`src/rtl/kgp_pkg.sv`:
```
// Shared KGP-RISC datapath constants and the writeback decode helper.
package kgp_pkg;

  localparam logic [2:0] OP_ALU       = 3'd0;
  localparam logic [2:0] OP_SHIFT_IMM = 3'd1;
  localparam logic [2:0] OP_MEM       = 3'd2;
  localparam logic [2:0] OP_BRANCH    = 3'd3;

  localparam logic [3:0] FC_LW = 4'd0;
  localparam logic [3:0] FC_BL = 4'd9;

  localparam int LINK_REG_DEFAULT = 31;

  typedef enum logic [1:0] {
    WK_NONE,
    WK_ALU,
    WK_LINK,
    WK_LOAD
  } wr_kind_e;

  // Classify a retiring instruction by what it does to the register file.
  function automatic wr_kind_e decode_kind(input logic [2:0] op, input logic [3:0] fc);
    wr_kind_e k;
    k = WK_NONE;
    case (op)
      OP_ALU, OP_SHIFT_IMM: k = WK_ALU;
      OP_BRANCH:            k = (fc == FC_BL) ? WK_LINK : WK_NONE;
      OP_MEM:               k = (fc == FC_LW) ? WK_LOAD : WK_NONE;
      default:              k = WK_NONE;
    endcase
    return k;
  endfunction

endpackage

```
`src/rtl/wb_commit_unit_pend_queue.sv`:
```
// In-order FIFO of outstanding load destinations with per-entry valid bits
// and a parallel address-match port for hazard checks.
module pend_queue #(
  parameter int DEPTH = 4,
  parameter int AW    = 5
) (
  input  logic                     clk,
  input  logic                     rst,
  input  logic                     push,
  input  logic [AW-1:0]            push_addr,
  input  logic                     pop,
  output logic [AW-1:0]            head_addr,
  output logic [$clog2(DEPTH):0]   count,
  input  logic [AW-1:0]            chk_addr,
  output logic                     chk_match
);

  localparam int PW = $clog2(DEPTH);
  localparam int CW = PW + 1;
  localparam logic [CW-1:0] FULL = CW'(DEPTH);

  logic [DEPTH-1:0][AW-1:0] addr_q;
  logic [DEPTH-1:0]         vld_q;
  logic [DEPTH-1:0]         hit;
  logic [PW-1:0]            wr_ptr, rd_ptr;
  logic                     push_ok, pop_ok;

  // Self-guarding so a misbehaving parent cannot corrupt pointers.
  assign push_ok = push && (count != FULL);
  assign pop_ok  = pop && (count != '0);

  always_ff @(posedge clk) begin
    if (rst) begin
      addr_q <= '0;
      vld_q  <= '0;
      wr_ptr <= '0;
      rd_ptr <= '0;
      count  <= '0;
    end else begin
      if (push_ok) begin
        addr_q[wr_ptr] <= push_addr;
        vld_q[wr_ptr]  <= 1'b1;
        wr_ptr         <= wr_ptr + PW'(1);
      end
      if (pop_ok) begin
        vld_q[rd_ptr] <= 1'b0;
        rd_ptr        <= rd_ptr + PW'(1);
      end
      case ({push_ok, pop_ok})
        2'b10:   count <= count + CW'(1);
        2'b01:   count <= count - CW'(1);
        default: count <= count;
      endcase
    end
  end

  assign head_addr = addr_q[rd_ptr];

  for (genvar g = 0; g < DEPTH; g++) begin : g_match
    assign hit[g] = vld_q[g] && (addr_q[g] == chk_addr);
  end

  assign chk_match = |hit;

endmodule

```
`src/rtl/wb_commit_unit.sv`:
```
// Registered writeback/commit stage: ALU/link writes on accept, deferred
// load writes on memory return, with an in-order pending-load queue.
module wb_commit_unit
  import kgp_pkg::*;
#(
  parameter int DATA_W     = 32,
  parameter int RADDR_W    = 5,
  parameter int LINK_REG   = LINK_REG_DEFAULT,
  parameter int PEND_DEPTH = 4,
  parameter int ZERO_WIRED = 1
) (
  input  logic                        clk,
  input  logic                        rst,
  input  logic                        in_valid,
  output logic                        in_ready,
  input  logic [2:0]                  opcode,
  input  logic [3:0]                  fcode,
  input  logic [RADDR_W-1:0]          rs_addr,
  input  logic [DATA_W-1:0]           alu_out,
  input  logic [DATA_W-1:0]           ra,
  input  logic                        mem_rvalid,
  input  logic [DATA_W-1:0]           mem_rdata,
  output logic                        reg_write,
  output logic [RADDR_W-1:0]          wr_addr,
  output logic [DATA_W-1:0]           wr_data,
  input  logic [RADDR_W-1:0]          chk_addr,
  output logic                        chk_pending,
  output logic [$clog2(PEND_DEPTH):0] pend_count,
  output logic                        underflow_err
);

  localparam int CW = $clog2(PEND_DEPTH) + 1;
  localparam logic [CW-1:0] FULL = CW'(PEND_DEPTH);

  typedef struct packed {
    logic               en;
    logic [RADDR_W-1:0] addr;
    logic [DATA_W-1:0]  data;
  } wr_t;

  wr_t                nxt;
  wr_kind_e           kind;
  logic               accept, push, pop, q_empty, q_match;
  logic [RADDR_W-1:0] head_addr;

  assign q_empty  = (pend_count == '0);
  // A returning load owns the write port, so every opcode stalls behind it.
  assign in_ready = !mem_rvalid && (pend_count < FULL);
  assign accept   = in_valid && in_ready;
  assign kind     = decode_kind(opcode, fcode);
  assign pop      = mem_rvalid && !q_empty;

  always_comb begin
    nxt  = '0;
    push = 1'b0;
    if (mem_rvalid) begin
      if (!q_empty) nxt = '{1'b1, head_addr, mem_rdata};
    end else if (accept) begin
      case (kind)
        WK_ALU:  nxt = '{1'b1, rs_addr, alu_out};
        WK_LINK: nxt = '{1'b1, RADDR_W'(LINK_REG), ra};
        WK_LOAD: push = 1'b1;
        default: nxt = '0;
      endcase
    end
    // r0 writes vanish here; the queue itself still tracks the r0 load.
    if (ZERO_WIRED != 0 && nxt.addr == '0) nxt = '0;
  end

  pend_queue #(
    .DEPTH (PEND_DEPTH),
    .AW    (RADDR_W)
  ) u_pend_queue (
    .clk       (clk),
    .rst       (rst),
    .push      (push),
    .push_addr (rs_addr),
    .pop       (pop),
    .head_addr (head_addr),
    .count     (pend_count),
    .chk_addr  (chk_addr),
    .chk_match (q_match)
  );

  assign chk_pending = q_match && !(ZERO_WIRED != 0 && chk_addr == '0);

  always_ff @(posedge clk) begin
    if (rst) begin
      reg_write     <= 1'b0;
      wr_addr       <= '0;
      wr_data       <= '0;
      underflow_err <= 1'b0;
    end else begin
      reg_write <= nxt.en;
      wr_addr   <= nxt.addr;
      wr_data   <= nxt.data;
      if (mem_rvalid && q_empty) underflow_err <= 1'b1;
    end
  end

endmodule

```
`config.mk`:
```
export PLATFORM = ihp-sg13g2
export DESIGN_NAME = wb_commit_unit
export DESIGN_NICKNAME = d
export VERILOG_FILES = /design/src/rtl/kgp_pkg.sv /design/src/rtl/wb_commit_unit_pend_queue.sv /design/src/rtl/wb_commit_unit.sv
export SDC_FILE = /design/constraint.sdc
export NUM_CORES = 1
export LEC_CHECK = 0
export BUFFER_PORTS_ARGS = -buffer_cell sg13g2_buf_2
export CORE_MARGIN = 24
export CORE_UTILIZATION = 45
export DETAILED_ROUTE_END_ITERATION = 16
export HOLD_SLACK_MARGIN = 0.15
export PLACE_DENSITY = 0.77
export SLEW_MARGIN = 20
export SYNTH_ARGS = -nofsm -noshare
export SYNTH_HDL_FRONTEND = slang
export SYNTH_SLANG_ARGS = --single-unit
export TNS_END_PERCENT = 100
```
`constraint.sdc`:
```
create_clock -name clk -period 1.59 [get_ports clk]
set_clock_uncertainty 0.2 [all_clocks]
set_input_delay 0 -clock clk [delete_from_list [all_inputs] [get_ports clk]]
set_output_delay 0 -clock clk [all_outputs]
set_load 0.01 [all_outputs]
```
==> reports/qor.txt, run 1 <==
Drt pass-1 iters: 5
Post-synthesis cell area: 6740 um2
Die H: 170 um
Synth Flop Type: dfrbpq_1
IO Count: 161
Hold Crit Class: input pin to flip-flop
N_taps: 0
Int Pwr: 3520 uW
Pins over their fanout limit: 1
Critical path's slowest cell: dlygate4sd3_1
Area growth, synth to finish: 84.8%
Critical path class: input pin to flip-flop
CTS Root Cell: buf_4
Crit start category: input pin
First-pass GRT wire length: 40400 um
Clk buf depth: 2
Clock Power Share: 31.9%
Initial antenna violation count: 0
Share of power burned in registers: 54.1%
Layout cell share with drive strength beyond 1: 24.5%
Hold Vio Cnt, Final: 1
Unrepaired setup endpoints after global routing: yes
Overall Power: 4410 uW
P_sw: 889 uW
TritonCTS Sinks: 70
Max_cap viols: 0
Clock Pin Slew Worst Setup and Hold Paths: 0.04 ns
Post-Synthesis Cells: 409
# setup viols final: 37
Most common cell in the netlist: dfrbpq_1
Critical path's top delay family: simple AND/OR/NAND/NOR gates
Initial drt markers: 772
Average cell area after synthesis: 16.5 um2
Seq/Total Area, Yosys: 50.9%
Comb power frac: 14.0%
Synth Register Bits: 70
Pin count of the biggest net entering global routing: 17
Post-DRT Antenna Nets: 0
CP max FO: 8
Routed vias/inst: 6.90
Clock H-tree levels: 4
Number of diodes: 0
HPWL Detailed: 15600 um
Commonest cells in the netlist: 70 x dfrbpq_1, 59 x a21oi_1, 48 x nand2_1
Status: finished, violations left
Wire per inst: 41.7 um
Sw frac: 20.1%
I/O Buffers: 160
Total Routing Usage GR: 12.9%
Cell accounting for the most synthesized area: dfrbpq_1
Total number of vias: 6047
Max stage delay on crit path: 0.36 ns
Max-slew violation count: 0
Insertion delay to the later sink of the worst-skew pair: 0.33 ns
Core area: 14300 um2
WP data arrival: 1.72 ns
Final min period: 1.74 ns
DRC violations left: 0
Slew margin rel.: 88.3%
Finished Cell Area: 12500 um2
Fmax: 0.576 GHz
Reg2reg setup slack: -0.12 ns
Nets: 985
Largest cells by area after synthesis: dfrbpq_1 51%, a21oi_1 7.9%, a22oi_1 5.3%
Final worst slack: -0.146 ns
Buf+Inv Stages, Crit Path: 4
Actual slew at the worst max-slew pin: 0.294 ns
Num CTS Buffers: 17
Full die area: 29000 um2
Final worst path period share: 109%
Pre-CTS WS: 0.0258 ns
Top cell type's share of synthesized area: 50.9%
Pwr/cell area: 354 nW/um2
Max VDD drop: 4.44 mV
Critical Path End Type: flip-flop
Dpl cell area: 8830 um2
Hold WS: -0.0362 ns
Failing checks: negative hold slack, max-fanout violations, negative setup slack
Req. time, crit path: 1.58 ns
CTS tree: done
Starting Density: 47.0%
CP Cell Sequence: dlygate4sd3_1 > buf_2 > nor2_1 > and4_2 > buf_4 > buf_2 > a22oi_1 > nor2_1 > a21oi_1 > nor3_1
Total gr overflow: 0
Post-synth cell types: 31
Leak: 0.272 uW
Core Rows: 31
Syn. warnings: 1
Final Routed Wirelength: 36500 um
Vias in the first global route: 4973
Final RePlAce weighted congestion: 0.657
Die width: 170 um
-- sequential cells by signal (all words and copies together) (netlist names) --
register / count
u_pend_queue.count: 3
wr_addr: 5
underflow_err: 1
u_pend_queue.vld_q: 4
u_pend_queue.wr_ptr: 2
wr_data: 32
u_pend_queue.addr_q: 20
reg_write: 1
u_pend_queue.rd_ptr: 2
-- cells by family (layout without fill, tap and decap cells) --
group / Yosys count / count (layout) / share of synthesized area [%]
multiplexers: 6 / 6 / 3.09
AO/OA/AOI/OAI: 104 / 104 / 15.2
XOR/XNOR: 25 / 25 / 5.38
buffers and inverters: 39 / 437 / 4.95
flip-flops: 70 / 70 / 50.9
AND/OR/NAND/NOR: 164 / 164 / 20.4
other: 1 / 70 / 0.108
-- power by group through the flow --
stage,clock (uW),combinational [uW],sequential (uW)
3_3_place_gp,0,240,2420
6_report,1410,618,2390
2_1_floorplan,0,106,2420
5_1_grt,1450,633,2390
4_1_cts,1300,442,2390
3_5_place_dp,0,246,2420
-- metal layers --
| metal | vias to the layer above | wire length (um) | global-route usage (%) |
|---|---|---|---|
| Metal4 | 68 | 7620 | 3.88 |
| Metal2 | 2826 | 14500 | 32.7 |
| Metal1 | 2358 | - | - |
| Metal5 | - | 321 | 0.0246 |
| Metal3 | 795 | 14000 | 17.4 |
-- worst register-to-register path: cells and delay by family (launching register included) --
| family | cells | stage delay [ns] |
|---|---|---|
| flip-flops | 1 | 0.21 |
| AND/OR/NAND/NOR | 4 | 0.58 |
| AO/OA/AOI/OAI | 1 | 0.10 |
| buffers and inverters | 3 | 0.48 |
-- timing repair --
item                                   CTS  global route
hold buffers                           138            43
endpoints found under the hold margin   71            61
setup endpoints to repair                0            54
resized for setup                        0            41
setup buffers                            0             7
-- per-stage QoR --
step	setup TNS, ns	std cells	utilization, %
floorplan	0	478	-
global placement	0	661	61.6
detailed placement	0	661	61.6
CTS	0	826	80.4
global route	-4.78	876	86.9
finish	-2.39	876	86.9
-- cells in the final DEF (no fill, tap or decap), types with 5 or more instances in the layout --
cell           instances
xnor2_1                8
nor3_2                11
and2_1                 5
xor2_1                17
nor2_1                41
a21oi_1               59
a22oi_1               33
buf_2                171
dfrbpq_1              69
mux4_1                 5
tiehi                 70
o21ai_1                7
buf_8                 20
nor3_1                25
nor2b_1                6
nand3_1                6
nand2_1               47
dlygate4sd3_1        179
buf_1                 44
inv_1                 18
-- final cells by class --
type	count	area, um2
multi-input combinational	299	3090
timing repair buffer	402	4950
inverter	8	43.5
sequential	70	3430
clock buffer	17	392
clock inverter	10	54.4
fill	346	1880
tie	70	508
-- final timing paths --
| check | startpoint | endpoint | depth (start not counted) |
|---|---|---|---|
| setup / recovery | fcode[2] | wr_data[28]$_SDFF_PP0_ | 10 |
| hold / removal | opcode[1] | u_pend_queue.wr_ptr[0]$_SDFFE_PP0P_ | 5 |
| setup reg to reg | u_pend_queue.count[2]$_SDFFE_PP0P_ | wr_data[28]$_SDFF_PP0_ | 8 |
| hold reg to reg | u_pend_queue.vld_q[0]$_SDFF_PP0_ | u_pend_queue.vld_q[0]$_SDFF_PP0_ | 2 |
Note: power is estimated with default switching activity, not from simulation.
==> run 2: changes to the inputs <==
CORE_UTILIZATION = 46   (was 45)
CTS_BUF_LIST = sg13g2_buf_2   (was not set)
PLACE_DENSITY = 0.79   (was 0.77)
==> reports/qor.txt, run 2 (synthesized netlist as in run 1, its figures left out) <==
Status: finished, violations left
Failing checks: max-fanout violations, negative setup slack
Req. time, crit path: 1.59 ns (about the same)
Clock Pin Slew Worst Setup and Hold Paths: 0.09 ns (+0.05 ns)
Hold Crit Class: input pin to flip-flop
Actual slew at the worst max-slew pin: 0.238 ns (-0.0561 ns)
Initial antenna violation count: 0 (unchanged)
Fmax: 0.563 GHz (-2.2%)
CTS tree: done
IO Count: 161 (unchanged)
Leak: 0.263 uW (-3.2%)
Placed cells: 660 (-0.15%)
Initial drt markers: 849 (+10%)
Routed vias/inst: 6.77 (-1.9%)
Max-slew violation count: 0 (unchanged)
CP Cell Sequence: buf_2 > nor2_1 > dlygate4sd3_1 > and4_2 > a21oi_1 > o21ai_1 > nor4_2 > buf_1 > buf_2 > buf_8 > nor3_1
DR top layer: Metal5
Final worst slack: -0.186 ns (-0.0396 ns)
Starting Density: 47.6% (+0.56 points)
Max_cap viols: 0 (unchanged)
Pwr/cell area: 302 nW/um2 (-15%)
# setup viols final: 38 (+2.7%)
Number of diodes: 0 (unchanged)
Clk buf depth: 2 (unchanged)
Overall Power: 3760 uW (-15%)
CTS Root Cell: buf_2
Metal3 wire len: 14700 um (+4.8%)
Full die area: 28600 um2 (-1.6%)
Hold Vio Cnt, Final: 0 (-1)
Num CTS Buffers: 17 (unchanged)
Critical Path End Type: flip-flop
TritonCTS Sinks: 70 (unchanged)
HPWL Detailed: 15200 um (-2.3%)
Final Routed Wirelength: 36400 um (-0.44%)
Slew margin rel.: 90.5% (+2.2 points)
Critical path's slowest cell: dlygate4sd3_1
Area growth, synth to finish: 84.6%
Total number of vias: 6035 (-0.20%)
Hold WS: 0.141 ns (+0.177 ns)
Commonest non-fill, non-tap cell in the layout: dlygate4sd3_1
Pins over their fanout limit: 1 (unchanged)
Max FFs per register: 32 (unchanged)
First-pass GRT wire length: 40900 um (+1.2%)
Core area: 14200 um2 (-1.2%)
Pin count of the biggest net entering global routing: 17 (unchanged)
Critical path class: input pin to flip-flop
Core Rows: 31 (unchanged)
I/O Buffers: 160 (unchanged)
Crit start category: input pin
Insertion delay to the later sink of the worst-skew pair: 0.36 ns (+0.03 ns)
Most frequent cells in the layout: 198 x dlygate4sd3_1, 196 x buf_2, 70 x tiehi, 68 x dfrbpq_1, 59 x a21oi_1
Dpl cell area: 8820 um2 (-0.21%)
Finished Cell Area: 12400 um2 (-0.10%)
Drt pass-1 iters: 5 (unchanged)
Max stage delay on crit path: 0.43 ns (+0.07 ns)
Most flops, register: wr_data
Die width: 169 um (-0.78%)
Largest regs: wr_data x32, u_pend_queue.addr_q x20, wr_addr x5
Fin util: 87.8% (+0.94 points)
Post-DRT Antenna Nets: 0 (unchanged)
Die H: 169 um (-0.78%)
WP data arrival: 1.77 ns (+0.05 ns)
Vias in the first global route: 5014 (+0.82%)
Final min period: 1.78 ns (+0.0396 ns)
DRC violations left: 0 (unchanged)
Layout cell share with drive strength beyond 1: 24.4% (-0.19 points)
CP max FO: 7 (-1)
Clock H-tree levels: 4 (unchanged)
Nets: 1000 (+1.5%)
Final worst path period share: 112% (+2.5 points)
Metal4 Routed Length: 7130 um (-6.4%)
Final cell count without fillers: 891 (+1.7%)
Hold Crit Depth: 6 (+1)
Final RePlAce weighted congestion: 0.633 (-3.7%)
Total gr overflow: 0 (unchanged)
Wire per inst: 40.8 um (-2.1%)
Metal2 Routed Length: 14300 um (-1.9%)
Max VDD drop: 3.48 mV (-22%)
Total Routing Usage GR: 13.3% (+0.36 points)
Cell count of the worst reg-to-reg path: 8 (unchanged)
N_taps: 0 (unchanged)
Most frequent cell on the critical path: buf_2
## run 2: changes by cell type in the layout (fill, tap and decap cells not counted), moves of 2 or more
cell,delta
nor3_2,-7
buf_8,-17
buf_2,+25
nor3_1,+7
dlygate4sd3_1,+19
dlygate4sd2_1,-2
buf_1,-9
## run 2: final timing paths
check                                           start                                   to  slack [ns]
setup reg to reg  u_pend_queue.rd_ptr[0]$_SDFFE_PP0P_                wr_data[0]$_SDFF_PP0_       -0.18
hold / removal                                 ra[27]               wr_data[27]$_SDFF_PP0_        0.14
hold reg to reg   u_pend_queue.addr_q[2]$_SDFFE_PP0P_  u_pend_queue.addr_q[2]$_SDFFE_PP0P_        0.14
setup / recovery                             fcode[2]               wr_data[28]$_SDFF_PP0_       -0.19
## run 2: timing repair
item | 4_1_cts | 5_1_grt
gates resized for setup | 2 | 34
hold endpoints to repair | 71 | 66
setup endpoints to repair | 13 | 58
setup buffers | 2 | 4
hold buffers | 140 | 60
pin swaps | 2 | 4
## run 2: layout make-up
class	count	area, um2
clock buffers	17	154
flip-flops and latches	70	3430
fillers	327	1730
inverters	8	43.5
tie cells	70	508
clock inverters	10	54.4
repair buffers	417	5210
multi-input cells	299	3040
## run 2: worst max-delay path: cells and delay by family
kind / cells / cell delay [ns]
AND/OR/NAND/NOR: 4 / 0.70
AO/OA/AOI/OAI: 2 / 0.30
buffers and inverters: 5 / 0.77
## run 2: metrics by stage
stage | setup slack, ns | TNS, ns
after floorplan | 0.0786 | 0
after global routing | -0.200 | -6.06
final | -0.186 | -4.85
after CTS | -0.00333 | -0.0117
after detailed placement | -0.0269 | -0.0271
after global placement | 0.0461 | 0
## run 2: layer usage
metal | global-route usage (%) | vias to the layer above
Metal5 | 0.111 | -
Metal4 | 4.44 | 56
Metal3 | 18.3 | 776
Metal2 | 32.4 | 2818
Metal1 | - | 2385
## run 2: power breakdown
| part | internal (uW) | total (uW) | switching (uW) |
|---|---|---|---|
| logic | 381 | 640 | 259 |
| clock network | 229 | 756 | 528 |
| registers | 2360 | 2360 | 2.90 |
==> run 3: changes to the inputs <==
CORE_UTILIZATION = 48   (was 46)
CTS_CLUSTER_DIAMETER = 150   (was not set)
PLACE_DENSITY = 0.8   (was 0.79)
SYNTH_HIERARCHICAL = 1   (was not set)
clock period = 1.6 ns   (was 1.59 ns; I/O delays follow)
==> reports/qor.txt, run 3 <==
Crit start category: flip-flop
Pre-CTS WS: -0.117 ns (-0.0905 ns)
Failing checks: max-fanout violations, negative setup slack
Insertion delay to the later sink of the worst-skew pair: 0.38 ns (+0.02 ns)
Cell accounting for the most synthesized area: dfrbpq_1
Critical path's slowest cell: dfrbpq_2
Starting Density: 50.1% (+2.6 points)
Clock Power Share: 21.1% (+1.0 points)
Critical path class: flip-flop to flip-flop
Overall Power: 3820 uW (+1.7%)
Reg2reg setup slack: -0.30 ns (-0.12 ns)
Setup crit end: wr_data[11]$_SDFF_PP0_
CTS tree: done
Largest cells by area after synthesis: dfrbpq_1 45%, nand2_1 6.1%, a21o_1 5.8%
Pin count of the biggest net entering global routing: 17 (unchanged)
Int Pwr: 2970 uW (about the same)
Area growth, synth to finish: 81.1%
Req. time, crit path: 1.61 ns (+0.02 ns)
Largest regs: wr_data x32, u_pend_queue/addr_q x20, wr_addr x5
Most frequent cells in the layout: 214 x dlygate4sd3_1, 187 x buf_2, 70 x tiehi, 65 x dfrbpq_1, 63 x buf_1
Reg2Reg Launch Point: u_pend_queue/rd_ptr[1]$_SDFFE_PP0P_
Clock Pin Slew Worst Setup and Hold Paths: 0.10 ns (about the same)
Initial drt markers: 1324 (+56%)
Pwr/cell area: 277 nW/um2 (-8.3%)
Total Routing Usage GR: 14.4% (+1.1 points)
Clock H-tree levels: 4 (unchanged)
Synth Flop Type: dfrbpq_1
Post-synth cell types: 36 (+16%)
Top cell type's share of synthesized area: 45.0% (-5.9 points)
N_taps: 0 (unchanged)
Actual slew at the worst max-slew pin: 0.301 ns (+0.0632 ns)
Initial antenna violation count: 0 (unchanged)
Unrepaired setup endpoints after global routing: yes
Metal3 wire len: 16200 um (+10%)
Fmax: 0.526 GHz
Critical Path End Type: flip-flop
WP data arrival: 1.91 ns (+0.14 ns)
Max-slew violation count: 0 (unchanged)
IO Count: 161 (unchanged)
CP max FO: 8 (+1)
Total number of vias: 7359 (+22%)
Final min period: 1.90 ns
Core area: 15200 um2 (+7.3%)
Commonest non-fill, non-tap cell in the layout: dlygate4sd3_1
Comb power frac: 17.4% (+0.4 points)
Dpl cell area: 9750 um2 (+11%)
Commonest cells in the netlist: 70 x dfrbpq_1, 64 x nand2_1, 43 x o21ai_1
Post-synthesis cell area: 7630 um2 (+13%)
Post-DRT Antenna Nets: 0 (unchanged)
Sw frac: 22.3% (+1.3 points)
DRC violations left: 0 (unchanged)
Average cell area after synthesis: 16.1 um2 (-2.4%)
Vias in the first global route: 5828 (+16%)
First-pass GRT wire length: 48000 um (+17%)
Status: finished, violations left
Finished Cell Area: 13800 um2 (+11%)
Most flops, register: wr_data
Synth Register Bits: 70 (unchanged)
# setup viols final: 58 (+53%)
HPWL Detailed: 17900 um (+18%)
Layout cell share with drive strength beyond 1: 23.2% (-1.2 points)
Max VDD drop: 12.6 mV (+260%)
Max stage delay on crit path: 0.23 ns (-0.20 ns)
Leak: 0.278 uW (+5.5%)
Pins over their fanout limit: 1 (unchanged)
Setup tns final: -8.10 ns (-3.24 ns)
Final worst slack: -0.303 ns (-0.117 ns)
Num CTS Buffers: 17 (unchanged)
CTS Root Cell: buf_2
Wire per inst: 43.7 um (+7.1%)
Hold WS: 0.164 ns (+0.0230 ns)
Drt pass-1 iters: 6 (+1)
TritonCTS Sinks: 70 (unchanged)
P_sw: 852 uW (+7.9%)
Die width: 174 um (+2.9%)
Metal4 Routed Length: 10000 um (+40%)
Routed vias/inst: 7.42 (+9.5%)
Metal2 Routed Length: 16100 um (+13%)
Max_cap viols: 0 (unchanged)
Hold Vio Cnt, Final: 0 (unchanged)
Most frequent cell on the critical path: buf_4
I/O Buffers: 160 (unchanged)
Number of diodes: 0 (unchanged)
Core Rows: 32 (+3.2%)
Nets: 1101 (+10%)
Die H: 174 um (+2.9%)
Most common cell in the netlist: dfrbpq_1
Max FFs per register: 32 (unchanged)
Seq/Total Area, Yosys: 45.0% (-5.9 points)
Cell count of the worst reg-to-reg path: 10 (+2)
Post-Synthesis Cells: 474 (+16%)
Final worst path period share: 119%
R2r endpoint: wr_data[11]$_SDFF_PP0_
Final RePlAce weighted congestion: 0.635 (+0.38%)
Total gr overflow: 0 (unchanged)
Final Routed Wirelength: 43300 um (+19%)
Syn. warnings: 4 (+3)
Full die area: 30300 um2 (+6.0%)
Slew margin rel.: 88.0% (-2.5 points)
CP Cell Sequence: buf_8 > buf_1 > mux4_1 > inv_1 > a221oi_1 > buf_4 > buf_4 > nand2_1 > a21o_1 > o21ai_1
Clk buf depth: 2 (unchanged)
Launch point of the worst path: u_pend_queue/rd_ptr[1]$_SDFFE_PP0P_
Share of power burned in registers: 61.5% (-1.4 points)
Hold Crit Class: input pin to flip-flop
run 3: cell types whose count changed after synthesis, sizes merged, moves of 3 or more:
cell	previous run	this run
o21ai	7	43
nand3b	1	5
nor2b	7	12
buf	31	38
a21o	1	35
nand2	48	66
nor2	44	21
nand2b	2	7
nor4	6	9
nand3	6	39
a21oi	59	33
mux2	1	6
nor3	36	2
run 3: metrics by stage:
stage	std cells	utilization [%]
after global placement	738	64.1
final	992	90.8
after CTS	921	82.3
after floorplan	542	-
after detailed placement	738	64.1
after global routing	992	90.8
run 3: power by group through the flow:
| stage | registers, uW | logic, uW | clock network [uW] |
|---|---|---|---|
| final | 2350 | 665 | 805 |
| after global routing | 2350 | 683 | 845 |
| after CTS | 2360 | 467 | 677 |
| after detailed placement | 2410 | 244 | 0 |
| after global placement | 2410 | 238 | 0 |
| after floorplan | 2410 | 90.5 | 0 |
run 3: kinds of logic after synthesis:
family / Yosys count / share of synthesized area (%)
AO/OA/AOI/OAI: 146 / 20.1
flip-flops: 70 / 45.0
AND/OR/NAND/NOR: 173 / 19.9
other: 2 / 0.190
multiplexers: 11 / 3.93
buffers and inverters: 48 / 6.40
XOR/XNOR: 24 / 4.57
run 3: critical path: cells and delay by family, from the launching register on:
family | cells | cell delay [ns]
buf+inv | 5 | 0.61
simple gates | 1 | 0.08
mux | 1 | 0.18
compound gates | 3 | 0.44
flops | 1 | 0.23
run 3: layout make-up:
class                   count  area, um2
clock buffers              17        154
clock inverters            10       54.4
fillers                   254       1400
inverters                  10       56.2
multi-input cells         354       3770
flip-flops and latches     70       3440
tie cells                  70        508
repair buffers            461       5820
run 3: metal layers:
metal   GRT usage (%)  share of wire [%]  up-vias
Metal2           36.7                 37     3353
Metal1              -                  -     2702
Metal4           4.87                 23      145
Metal5              0                2.3        -
Metal3           18.6                 37     1159
run 3: worst min path at each step:
stage | end | cells after the start | from | slack [ns]
5_1_grt | wr_data[10]$_SDFF_PP0_ | 5 | mem_rdata[10] | 0.12
3_5_place_dp | wr_data[14]$_SDFF_PP0_ | 3 | alu_out[14] | 0.01
3_3_place_gp | wr_data[3]$_SDFF_PP0_ | 3 | alu_out[3] | 0.008
6_report | wr_data[13]$_SDFF_PP0_ | 5 | ra[13] | 0.16
2_1_floorplan | in_ready | 1 | mem_rvalid | -0.16
4_1_cts | wr_data[21]$_SDFF_PP0_ | 4 | ra[21] | -0.32
run 3: timing repair:
item | 4_1_cts | 5_1_grt
endpoints found under the hold margin | 71 | 32
endpoints found under the setup margin | 32 | 59
gates resized for setup | 10 | 39
hold buffers | 154 | 61
setup buffers | 2 | 11
pin swaps | 2 | 44
